===== config.mk =====
export PLATFORM = ihp-sg13g2
export DESIGN_NAME = program_loader
export DESIGN_NICKNAME = d
export VERILOG_FILES = /design/src/rtl/program_loader_pkg.sv /design/src/rtl/program_loader_byte_packer.sv /design/src/rtl/program_loader.sv
export SDC_FILE = /design/constraint.sdc
export NUM_CORES = 1
export LEC_CHECK = 0
export BUFFER_PORTS_ARGS = -buffer_cell sg13g2_buf_2
export CAP_MARGIN = 15
export CORE_MARGIN = 30
export CORE_UTILIZATION = 53
export DETAILED_ROUTE_END_ITERATION = 8
export PLACE_DENSITY = 0.78
export REMOVE_ABC_BUFFERS = 1
export SETUP_SLACK_MARGIN = 0.1
export SLEW_MARGIN = 20
export SYNTH_ARGS = -nofsm -noshare
export SYNTH_HDL_FRONTEND = slang
export SYNTH_SLANG_ARGS = --single-unit

===== constraint.sdc =====
create_clock -name clk -period 1.35 [get_ports clk]
set_input_delay 0.135 -clock clk [delete_from_list [all_inputs] [get_ports clk]]
set_output_delay 0.135 -clock clk [all_outputs]
set_load 0.02 [all_outputs]

===== src/rtl/program_loader_pkg.sv =====
// Shared definitions for the boot-time program loader: FSM encoding,
// word geometry and checksum seed.
package program_loader_pkg;

    typedef enum logic [2:0] {
        ST_IDLE   = 3'd0,
        ST_LEN_LO = 3'd1,
        ST_LEN_HI = 3'd2,
        ST_DATA   = 3'd3,
        ST_CHECK  = 3'd4,
        ST_DONE   = 3'd5,
        ST_ERROR  = 3'd6
    } state_e;

    localparam int         WORD_BYTES = 4;
    localparam logic [7:0] CHK_SEED   = 8'h00;

    // A new load may only be started from a resting state.
    function automatic logic is_terminal(input state_e s);
        return (s == ST_IDLE) || (s == ST_DONE) || (s == ST_ERROR);
    endfunction

endpackage


===== src/rtl/program_loader_byte_packer.sv =====
// Collects four stream bytes little-endian into one instruction word.
// word_ready_o pulses combinationally with the transfer of the 4th byte,
// while word_o already presents the completed word.
module program_loader_byte_packer
    import program_loader_pkg::*;
#(
    parameter int DATA_W = 32
) (
    input  logic              clk,
    input  logic              rst,
    input  logic              clear_i,
    input  logic              xfer_i,
    input  logic [7:0]        byte_i,
    output logic [DATA_W-1:0] word_o,
    output logic              word_ready_o
);

    localparam int SH_W = DATA_W - 8;

    logic [1:0]      idx_q;
    logic [SH_W-1:0] sh_q;

    // Newest byte enters at the top, so the first byte ends up in bits [7:0].
    assign word_o       = {byte_i, sh_q};
    assign word_ready_o = xfer_i && (idx_q == 2'(WORD_BYTES - 1));

    // Byte index and shift register; cleared when a new load starts.
    always_ff @(posedge clk or negedge rst) begin
        if (!rst) begin
            idx_q <= '0;
            sh_q  <= '0;
        end else if (clear_i) begin
            idx_q <= '0;
            sh_q  <= '0;
        end else if (xfer_i) begin
            idx_q <= idx_q + 2'd1;
            sh_q  <= {byte_i, sh_q[SH_W-1:8]};
        end
    end

endmodule


===== src/rtl/program_loader.sv =====
// Boot loader: receives LEN_LO, LEN_HI, N*4 payload bytes and an XOR
// checksum byte, writes the words to instruction memory from address 0
// and keeps the core stalled until the image is verified.
module program_loader
    import program_loader_pkg::*;
#(
    parameter int ADDR_W    = 10,
    parameter int DATA_W    = 32,
    parameter int MAX_WORDS = 1024
) (
    input  logic              clk,
    input  logic              rst,
    input  logic              start,
    input  logic              byte_valid,
    input  logic [7:0]        byte_data,
    output logic              byte_ready,
    output logic              imem_we,
    output logic [ADDR_W-1:0] imem_addr,
    output logic [DATA_W-1:0] imem_wdata,
    output logic              cpu_hold,
    output logic              load_done,
    output logic              load_err
);

    localparam logic [15:0] MAX_N = 16'(MAX_WORDS);

    state_e            state_q, state_d;
    logic [7:0]        len_lo_q;
    logic [15:0]       len_q;
    logic [15:0]       wcnt_q;
    logic [7:0]        chk_q;
    logic              we_q;
    logic [ADDR_W-1:0] addr_q;
    logic [DATA_W-1:0] wdata_q;

    logic              xfer;
    logic              start_go;
    logic [15:0]       n_full;
    logic              data_xfer;
    logic              word_ready;
    logic [DATA_W-1:0] word;
    logic              last_word;

    assign xfer      = byte_valid && byte_ready;
    assign start_go  = start && is_terminal(state_q);
    assign n_full    = {byte_data, len_lo_q};
    assign data_xfer = xfer && (state_q == ST_DATA);
    assign last_word = word_ready && (wcnt_q == (len_q - 16'd1));

    program_loader_byte_packer #(
        .DATA_W(DATA_W)
    ) u_packer (
        .clk         (clk),
        .rst         (rst),
        .clear_i     (start_go),
        .xfer_i      (data_xfer),
        .byte_i      (byte_data),
        .word_o      (word),
        .word_ready_o(word_ready)
    );

    // FSM state register.
    always_ff @(posedge clk or negedge rst) begin
        if (!rst) state_q <= ST_IDLE;
        else      state_q <= state_d;
    end

    // FSM next-state logic; the length is range-checked before any write.
    always_comb begin
        state_d = state_q;
        unique case (state_q)
            ST_IDLE, ST_DONE, ST_ERROR: begin
                if (start) state_d = ST_LEN_LO;
            end
            ST_LEN_LO: begin
                if (xfer) state_d = ST_LEN_HI;
            end
            ST_LEN_HI: begin
                if (xfer) begin
                    if (n_full > MAX_N)       state_d = ST_ERROR;
                    else if (n_full == 16'd0) state_d = ST_CHECK;
                    else                      state_d = ST_DATA;
                end
            end
            ST_DATA: begin
                if (last_word) state_d = ST_CHECK;
            end
            ST_CHECK: begin
                if (xfer) state_d = (byte_data == chk_q) ? ST_DONE : ST_ERROR;
            end
            default: state_d = ST_IDLE;
        endcase
    end

    // FSM outputs: all status levels decode directly from the state register.
    always_comb begin
        byte_ready = 1'b0;
        cpu_hold   = 1'b1;
        load_done  = 1'b0;
        load_err   = 1'b0;
        case (state_q)
            ST_LEN_LO, ST_LEN_HI, ST_DATA, ST_CHECK: byte_ready = 1'b1;
            ST_DONE: begin
                cpu_hold  = 1'b0;
                load_done = 1'b1;
            end
            ST_ERROR: load_err = 1'b1;
            default: ;
        endcase
    end

    // Datapath: length capture, checksum, word count and the single-entry
    // write register. The address advances on the cycle after each strobe.
    always_ff @(posedge clk or negedge rst) begin
        if (!rst) begin
            len_lo_q <= '0;
            len_q    <= '0;
            wcnt_q   <= '0;
            chk_q    <= CHK_SEED;
            we_q     <= 1'b0;
            addr_q   <= '0;
            wdata_q  <= '0;
        end else begin
            we_q <= 1'b0;
            if (we_q) addr_q <= addr_q + 1'b1;
            if (start_go) begin
                addr_q <= '0;
                chk_q  <= CHK_SEED;
                wcnt_q <= '0;
            end
            if (xfer && (state_q == ST_LEN_LO)) len_lo_q <= byte_data;
            if (xfer && (state_q == ST_LEN_HI)) len_q    <= n_full;
            if (data_xfer) chk_q <= chk_q ^ byte_data;
            if (word_ready) begin
                wdata_q <= word;
                we_q    <= 1'b1;
                wcnt_q  <= wcnt_q + 16'd1;
            end
        end
    end

    assign imem_we    = we_q;
    assign imem_addr  = addr_q;
    assign imem_wdata = wdata_q;

endmodule

==> impl_results.md, run 1 <==
- Status: finished, violations left
- Violated checks: max-fanout violations, negative setup slack
- Max-fanout violation count: 1
- Gate power share: 0.227
- Detailed Routing Iterations Pass 1: 5
- Routed via count: 4,807
- Worst reg2reg path startpoint: len_q[1]$_DFFE_PN0P_
- Multiplexer share of the synthesized area: 0.1041
- YS warnings: 1
- CP startpoint kind: register
- Worst-Margin Slew: 318.3 ps
- Psw: 3.799 mW
- Largest cells by area after synthesis: dfrbpq_1 55%, mux2_1 10%, o21ai_1 6.1%
- Fraction of layout cells with a size suffix above 1: 0.2178
- Top-area cell type share of the netlist area: 0.5527
- Die Area: 0.04067 mm2
- Post-Synthesis Cells: 565
- Synth cell count leaders: 120 x dfrbpq_1, 72 x o21ai_1, 62 x nand2_1, 61 x mux2_1, 37 x nor2_1
- Final Setup Violations: 3
- Ports: 59
- Period utilization: 1.064
- Clock Sinks: 120
- Type of the worst min-delay path: in -> async
- Largest net degree at the start of global routing: 17
- Well Taps: 0
- Post-synthesis compound-gate area fraction: 0.09399
- Num rows: 37
- Worst Setup End Kind: register
- Reg2Reg Depth: 9
- H-tree levels: 5
- Vias in the first global route: 4,897
- Seq/Total Area, Yosys: 0.5527
- Chip width: 201.7 um
- DR iter-0 viols: 330
- GRT Total Usage: 0.06927
- First-pass GRT wire length: 33,350 um
- Register-to-register setup slack: -90 ps
- Post-synthesis xor/xnor area fraction: 0.04913
- Top-count cell post-synth: dfrbpq_1
- Placed cell area: 0.01150 mm2
- RSZ-0062 raised after global routing: yes
- Gr ovfl total: 0
- Endpoints failing hold: 0
- Via density per instance: 6.384
- Sequential power share: 0.458
- Die Span Y: 201.7 um
- Core box area: 0.01974 mm2
- Total CTS buffers: 49
- CP required: 1600 ps
- Net Sw Frac: 0.2434
- VDD IR-drop max: 11.02 mV
- Area growth, synth to finish: 26.78%
- Post-Route WL: 21,380 um
- Cell area after layout: 0.01348 mm2
- Fin crit period: 1437 ps
- Static Leak: 517.3 nW
- DRT antenna net count: 0
- Yosys reg bits: 120
- Max Cap Viol: 0
- Initial Util: 0.5389
- Yosys cell types: 31
- Max Fclk: 695.9 MHz
- Hpwl dp: 14,870 um
- Slew Viols, Final: 0
- Clock share of power: 0.315
- Clock Path Buffers: 3
- Syn Area/Cell: 18.82 um2
- Fin worst setup slack: -87.06 ps
- CTS tree: done
- Setup TNS: -222.4 ps
- Clk slew on worst S/H paths: 20 ps
- PortBufs: 58
- N_diodes: 0
- Initial antenna violation count: 0
- Total power divided by cell area: 1157 mW/mm2
- Worst EP arrival: 1680 ps
- Final Net Count: 759
- CTS root buffer: buf_8
- Critical path class: reg -> reg
- Most used DFF post-synth: dfrbpq_1
- Crit-path max FO: 3
- DRC viols: 0
- Internal cell power: 11.81 mW
- Simple-Gate Fraction of Synth Area: 0.1551
- Dominant cell type by area after synthesis: dfrbpq_1
- Cell area after synthesis: 0.01064 mm2
- Main combinational cell family by area after synthesis: simple AND/OR/NAND/NOR gates
- GP Congestion: 0.5363
- DR WL/cell: 28.39 um
- Clk_skew: 13.52 ps
- Reg2reg end: state_q[2]$_DFFE_PN0P_
- Skew-Pair Late Insertion Delay: 370 ps
- Slew HR: 0.8731
[how the worst max path moves through the flow]
stage                                 startpoint  cells past startpoint                endpoint
final                       len_q[1]$_DFFE_PN0P_                      9  state_q[2]$_DFFE_PN0P_
after global routing        len_q[1]$_DFFE_PN0P_                      9  state_q[2]$_DFFE_PN0P_
after CTS                   len_q[0]$_DFFE_PN0P_                      9  state_q[0]$_DFFE_PN0P_
after detailed placement    len_q[6]$_DFFE_PN0P_                      7  state_q[0]$_DFFE_PN0P_
after global placement      len_q[6]$_DFFE_PN0P_                      7  state_q[0]$_DFFE_PN0P_
after floorplan           state_q[2]$_DFFE_PN0P_                      7  wcnt_q[11]$_DFFE_PN0P_
[cells in the final DEF (no fill, tap or decap), types with 9 or more instances in the layout]
cell type	count
nand2b_1	10
inv_1	19
xnor2_1	14
nor2_1	34
a21o_1	9
dfrbpq_1	113
a21oi_1	18
buf_16	16
buf_2	78
nand2_1	62
buf_8	43
o21ai_1	72
xor2_1	22
mux2_1	61
nand3_1	13
buf_1	83
[layer usage]
| metal | global-route usage | wire [um] | vias up |
|---|---|---|---|
| Metal5 | 0 | 0 | - |
| Metal4 | 0.0008512 | 748 | 0 |
| Metal3 | 0.1033 | 9023 | 135 |
| Metal2 | 0.1816 | 11610 | 2252 |
| Metal1 | - | - | 2420 |
[timing repair]
item | in CTS | in global routing
setup buffers | 15 | 8
gates cloned | 0 | 0
setup endpoints to repair | 64 | 65
pin swaps | 17 | 18
hold buffers | 0 | 0
gates resized for setup | 23 | 30
[flip-flops by register name, summed over array words and instances, names as in the netlist, 2 cells and up]
name / flops
u_packer.sh_q: 24
wcnt_q: 16
state_q: 3
len_lo_q: 8
chk_q: 8
imem_addr: 10
u_packer.idx_q: 2
len_q: 16
imem_wdata: 32
[power by group through the flow]
stage	Clock (mW)	Combinational [mW]	Sequential (mW)
5_1_grt	5.13	3.84	7.26
3_3_place_gp	0	3.06	7.11
2_1_floorplan	0	1.64	7.34
3_5_place_dp	0	3.16	7.15
6_report	4.91	3.54	7.16
4_1_cts	4.93	3.34	7.15
[worst max-delay path: stages, from the launching register on]
cell and delay (ps):
dfrbpq_2 190, buf_8 80, buf_1 100, or3_1 210, mux2_1 140, o21ai_1 110
nand4_1 140, nor4_2 130, buf_2 130, a21o_1 110
[area by class of cell]
class | count | area [um2]
inverters | 12 | 70.76
clock buffers | 49 | 1504
repair buffers | 179 | 1662
multi-input cells | 385 | 4313
fillers | 816 | 6252
clock inverters | 8 | 43.55
flip-flops and latches | 120 | 5891
[through the flow]
step	utilization	setup WS, ps	power [mW]	hold WS [ps]	std cells
final	0.6832	-87.06	15.61	25.94	753
after global routing	0.6832	-141.6	16.23	16.32	753
after CTS	0.6714	-28.62	15.42	16.18	745
after detailed placement	0.5827	-58.73	10.31	286.9	673
after global placement	0.5824	6.935	10.17	283.6	672
after floorplan	-	-1688	8.985	232.0	517
[logic make-up (layout without fill, tap and decap cells)]
| family | after synthesis | after routing |
|---|---|---|
| DFF | 120 | 120 |
| muxes | 61 | 61 |
| buffers and inverters | 60 | 248 |
| and+or+nand+nor | 184 | 184 |
| xor gates and xnor gates | 36 | 36 |
| AOI/OAI and AO/OA | 104 | 104 |
Note: power is estimated with default switching activity, not from simulation.
==> run 2: changes to the inputs <==
CORE_UTILIZATION = 50   (was 53)
HOLD_SLACK_MARGIN = 0.02   (was not set)
PLACE_DENSITY = 0.74   (was 0.78)
==> impl_results.md, run 2 (synthesis results as in run 1) <==
- Clock share of power: 0.319 (+0.004)
- First-pass GRT wire length: 33,170 um (-0.54%)
- Via density per instance: 6.448 (+1.0%)
- DRT antenna net count: 0 (unchanged)
- CTS root buffer: buf_8
- Hpwl dp: 15,620 um (+5.0%)
- Fin worst setup slack: -75.53 ps (+11.53 ps)
- Largest net degree at the start of global routing: 17 (unchanged)
- Final Net Count: 752 (-0.92%)
- Static Leak: 577.0 nW (+12%)
- Max-fanout violation count: 1 (unchanged)
- WL Metal2: 11,740 um (+1.1%)
- Initial antenna violation count: 0 (unchanged)
- Max Fclk: 701.5 MHz (+0.81%)
- Register Area: 0.005890 mm2 (about the same)
- Max reg flops: 32 (unchanged)
- Violated checks: max-fanout violations, negative setup slack
- Vias in the first global route: 4,832 (-1.3%)
- Placed cells: 676 (+0.45%)
- Clk_skew: 20.73 ps (+7.214 ps)
- Type of the worst min-delay path: in -> async
- CTS tree: done
- Die Area: 0.04237 mm2 (+4.2%)
- PortBufs: 58 (unchanged)
- N_diodes: 0 (unchanged)
- Chip width: 205.9 um (+2.1%)
- Metal3 wire length: 8862 um (-1.8%)
- Die Span Y: 205.9 um (+2.1%)
- Gr ovfl total: 0 (unchanged)
- Ports: 59 (unchanged)
- Metal4 WL: 802 um (+7.2%)
- Critical path class: reg -> reg
- H-tree levels: 5 (unchanged)
- Status: finished, violations left
- Routed via count: 4,810 (+0.062%)
- CP required: 1560 ps (-40 ps)
- Period utilization: 1.056 (-0.008540)
- Worst-Margin Slew: 304.3 ps (-13.94 ps)
- Worst Setup End Kind: register
- Total CTS buffers: 49 (unchanged)
- Slew HR: 0.8786 (+0.005559)
- Detailed Routing Iterations Pass 1: 4 (-1)
- Fill count: 988 (+21%)
- Psw: 3.763 mW (-0.96%)
- DR iter-0 viols: 311 (-5.8%)
- Hold WS: 34.17 ps (+8.238 ps)
- Internal cell power: 11.70 mW (-0.96%)
- Clock Path Buffers: 3 (unchanged)
- Crit-path max FO: 5 (+2)
- DR WL/cell: 28.69 um (+1.1%)
- Gate power share: 0.219 (-0.008)
- Clk slew on worst S/H paths: 20 ps (about the same)
- Worst EP arrival: 1630 ps (-50 ps)
- Clock Sinks: 120 (unchanged)
- Endpoints failing hold: 0 (unchanged)
- Num rows: 38 (+2.7%)
- Slew Viols, Final: 0 (unchanged)
- Core box area: 0.02089 mm2 (+5.8%)
- Total power divided by cell area: 1157 mW/mm2 (about the same)
- RSZ-0062 raised after global routing: yes
- Most frequent cells in the layout: 114 x dfrbpq_1, 86 x buf_2, 76 x buf_1, 72 x o21ai_1, 61 x mux2_1
- Final Setup Violations: 3 (unchanged)
- Fin crit period: 1426 ps (-11.53 ps)
- GRT Total Usage: 0.06730 (-0.001969)
- Net Sw Frac: 0.2434 (about the same)
- Finished Layout Cells: 746 (-0.93%)
- CP startpoint kind: register
- Well Taps: 0 (unchanged)
- Area growth, synth to finish: 25.67%
- Fraction of layout cells with a size suffix above 1: 0.2239 (+0.006065)
- Sequential power share: 0.462 (+0.004)
- VDD IR-drop max: 9.876 mV (-10%)
- Skew-Pair Late Insertion Delay: 370 ps (about the same)
- Max Cap Viol: 0 (unchanged)
- DRC viols: 0 (unchanged)
- Multi-input logic area: 0.004351 mm2 (+0.88%)
- GP Congestion: 0.5202 (-3.0%)
- Post-Route WL: 21,410 um (+0.11%)
- Commonest non-fill, non-tap cell in the layout: dfrbpq_1
- Initial Util: 0.5091 (-0.02977)
-- run 2: worst paths after layout --
path	endpoint	start	slack, ps	cells after the start
max	state_q[0]$_DFFE_PN0P_	len_q[1]$_DFFE_PN0P_	-80	9
min	len_lo_q[5]$_DFFE_PN0P_	rst	30	1
max reg2reg	state_q[0]$_DFFE_PN0P_	len_q[1]$_DFFE_PN0P_	-80	9
min reg2reg	u_packer.sh_q[6]$_DFFE_PN0P_	u_packer.sh_q[6]$_DFFE_PN0P_	290	2
max in group asynchronous	imem_wdata[10]$_DFFE_PN0P_	rst	820	3
min in group clk	u_packer.sh_q[21]$_DFFE_PN0P_	byte_data[5]	60	3
-- run 2: final cells by class --
class	instances	area share
multi-input combinational	385	0.3255
sequential	120	0.4406
inverter	12	0.005294
clock buffer	49	0.1125
timing repair buffer	172	0.1128
clock inverter	8	0.003258
-- run 2: power by group through the flow --
stage,sequential (mW),clock (mW),combinational [mW]
final,7.14,4.93,3.39
after global routing,7.24,5.14,3.71
after CTS,7.13,4.94,3.35
after detailed placement,7.15,0,3.22
after global placement,7.11,0,3.09
after floorplan,7.34,0,1.64
-- run 2: per-layer routing --
layer   up-vias  part of all wire  global-route usage
Metal5        -                 0                   0
Metal4        0             0.037            0.002494
Metal3      120              0.41              0.1003
Metal2     2288              0.55              0.1747
Metal1     2402                 -                   -
-- run 2: through the flow --
stage                     cell area (um2)  setup TNS, ps  power [mW]  worst slack, ps    util
final                               13370         -149.6       15.46           -75.53  0.6398
after global routing                13370         -413.0       16.09           -161.4  0.6398
after CTS                           13250         -130.4       15.42           -70.11  0.6344
after detailed placement            11540         -805.4       10.36           -122.5  0.5525
after global placement              11540         -333.5       10.20           -44.81  0.5525
after floorplan                     10230         -72570       8.985            -1688       -
-- run 2: what timing repair did --
| item | 4_1_cts | 5_1_grt |
|---|---|---|
| gates resized for setup | 27 | 18 |
| endpoints found under the hold margin | 2 | 0 |
| setup endpoints to repair | 62 | 56 |
| setup buffers | 7 | 4 |
| hold buffers | 2 | 0 |
| pin swaps | 20 | 17 |
-- run 2: worst max-delay path: stages, from the launching register on --
cell      delay [ps]
dfrbpq_2         180
buf_2             90
or4_1            230
buf_1             90
o21ai_1          120
o21ai_1           80
a221oi_1         160
nor4_2            80
buf_2            100
a221oi_1         140
==> run 3: changes to the inputs <==
CORE_ASPECT_RATIO = 0.75   (was not set)
==> impl_results.md, run 3 (synthesis results as in run 1) <==
- Static Leak: 580.2 nW (+0.56%)
- Clock Path Buffers: 3 (unchanged)
- Worst-Margin Slew: 356.2 ps (+51.90 ps)
- Well Taps: 0 (unchanged)
- Chip width: 228.4 um (+11%)
- Initial Util: 0.5075 (-0.001587)
- Ports: 59 (unchanged)
- H-tree levels: 5 (unchanged)
- N_diodes: 0 (unchanged)
- Type of the worst min-delay path: in -> reg
- Slew Viols, Final: 0 (unchanged)
- Most frequent cells in the layout: 116 x dfrbpq_1, 77 x buf_2, 72 x o21ai_1, 67 x buf_1, 62 x nand2_1
- Clk slew on worst S/H paths: 30 ps (about the same)
- Final Net Count: 744 (-1.1%)
- DR iter-0 viols: 229 (-26%)
- Endpoints failing hold: 0 (unchanged)
- Max Fclk: 723.1 MHz (+3.1%)
- Via density per instance: 6.259 (-2.9%)
- Status: finished, violations left
- Vias in the first global route: 4,919 (+1.8%)
- Skew-Pair Late Insertion Delay: 360 ps (about the same)
- Area growth, synth to finish: 25.47%
- Die Area: 0.04256 mm2 (+0.43%)
- Commonest non-fill, non-tap cell in the layout: dfrbpq_1
- Fin worst setup slack: -32.90 ps (+42.63 ps)
- Num rows: 33 (-13%)
- DRT antenna net count: 0 (unchanged)
- Core box area: 0.02096 mm2 (+0.31%)
- CP required: 1590 ps (+30 ps)
- Largest net degree at the start of global routing: 17 (unchanged)
- Initial antenna violation count: 0 (unchanged)
- Crit-path max FO: 4 (-1)
- Setup TNS: -45.11 ps (+104.5 ps)
- Post-Place Worst Slack: -59.29 ps (+63.17 ps)
- Register-to-register setup slack: -30 ps (+40 ps)
- Period utilization: 1.024 (-0.03158)
- CTS root buffer: buf_8
- Worst Setup End Kind: register
- Fraction of layout cells with a size suffix above 1: 0.2182 (-0.005703)
- Critical path class: reg -> reg
- Worst EP arrival: 1630 ps (about the same)
- Routed via count: 4,619 (-4.0%)
- Fin crit period: 1383 ps (-42.63 ps)
- CP startpoint kind: register
- Clk_skew: 4.106 ps (-16.63 ps)
- GP Congestion: 0.5277 (+1.4%)
- Die Span Y: 186.3 um (-9.5%)
- Max Cap Viol: 0 (unchanged)
- Post-Route WL: 21,220 um (-0.87%)
- CTS tree: done
- Placed cells: 666 (-1.5%)
- Violated checks: max-fanout violations, negative setup slack
- RSZ-0062 raised after global routing: yes
- Max reg flops: 32 (unchanged)
- Hpwl dp: 15,460 um (-0.99%)
- Gr ovfl total: 0 (unchanged)
- Detailed Routing Iterations Pass 1: 4 (unchanged)
- DRC viols: 0 (unchanged)
- Final standard cell utilization of the core: 0.6368 (-0.003033)
- Total power divided by cell area: 1162 mW/mm2 (+0.47%)
- PortBufs: 58 (unchanged)
- DR WL/cell: 28.75 um (+0.21%)
- Final Setup Violations: 2 (-1)
- Total CTS buffers: 49 (unchanged)
- Slew HR: 0.8579 (-0.02070)
- Finished Layout Cells: 738 (-1.1%)
- Clock Sinks: 120 (unchanged)
- First-pass GRT wire length: 32,850 um (-0.96%)
- GRT Total Usage: 0.06687 (-0.0004389)
- Max-fanout violation count: 1 (unchanged)
- VDD IR-drop max: 17.01 mV (+72%)
-- run 3: changes by cell type in the layout (fill, tap and decap cells not counted), moves of 2 or more --
cell and change:
buf_1 -9, buf_2 -9, buf_4 +9, buf_8 +3, dfrbpq_1 +2, dfrbpq_2 -2
dlygate4sd3_1 -2, nand2_1 +2, nand2_2 -2, nor3_1 +2, nor3_2 -2
-- run 3: worst paths after layout --
check | cells after the start | from | to
setup / recovery | 7 | len_q[2]$_DFFE_PN0P_ | state_q[2]$_DFFE_PN0P_
hold / removal | 3 | byte_data[4] | chk_q[4]$_DFFE_PN0P_
setup reg to reg | 7 | len_q[2]$_DFFE_PN0P_ | state_q[2]$_DFFE_PN0P_
hold reg to reg | 2 | u_packer.sh_q[22]$_DFFE_PN0P_ | u_packer.sh_q[14]$_DFFE_PN0P_
max in group asynchronous | 3 | rst | len_q[3]$_DFFE_PN0P_
min in group asynchronous | 2 | rst | wcnt_q[6]$_DFFE_PN0P_
-- run 3: cell type report --
| type | count | area (um2) |
|---|---|---|
| fillers | 1018 | 7611 |
| flip-flops and latches | 120 | 5886 |
| multi-input cells | 385 | 4311 |
| repair buffers | 164 | 1530 |
| clock buffers | 49 | 1504 |
| inverters | 12 | 70.76 |
| clock inverters | 8 | 43.55 |
-- run 3: through the flow --
step / power, mW / hold WS [ps] / instance area, um2
floorplan: 8.985 / 232.0 / 10230
global route: 16.12 / 33.17 / 13340
finish: 15.51 / 44.25 / 13340
detailed placement: 10.37 / 285.5 / 11480
CTS: 15.36 / 28.98 / 13130
global placement: 10.23 / 281.9 / 11480
-- run 3: power by group --
group | switching, mW | internal, mW
Sequential | 0.585 | 6.57
Combinational | 1.80 | 1.65
Clock | 1.38 | 3.52
-- run 3: metal layers --
metal / wire length [um] / track usage
Metal5: 0 / 0
Metal4: 406 / 0
Metal3: 10280 / 0.1193
Metal2: 10530 / 0.1513
-- run 3: worst max-delay path, cell delays in order, from the launching register on --
cell and delay [ps]:
dfrbpq_1 190, buf_2 110, or4_1 240, or3_1 160, o21ai_1 100, a221oi_1 110, nor4_2 210, a21o_1 150
-- run 3: repair_timing --
| item | CTS | global route |
|---|---|---|
| setup buffers | 6 | 9 |
| hold buffers | 0 | 0 |
| pin swaps | 7 | 17 |
| gates resized for setup | 13 | 33 |
| endpoints found under the setup margin | 50 | 76 |
| gates cloned | 0 | 0 |
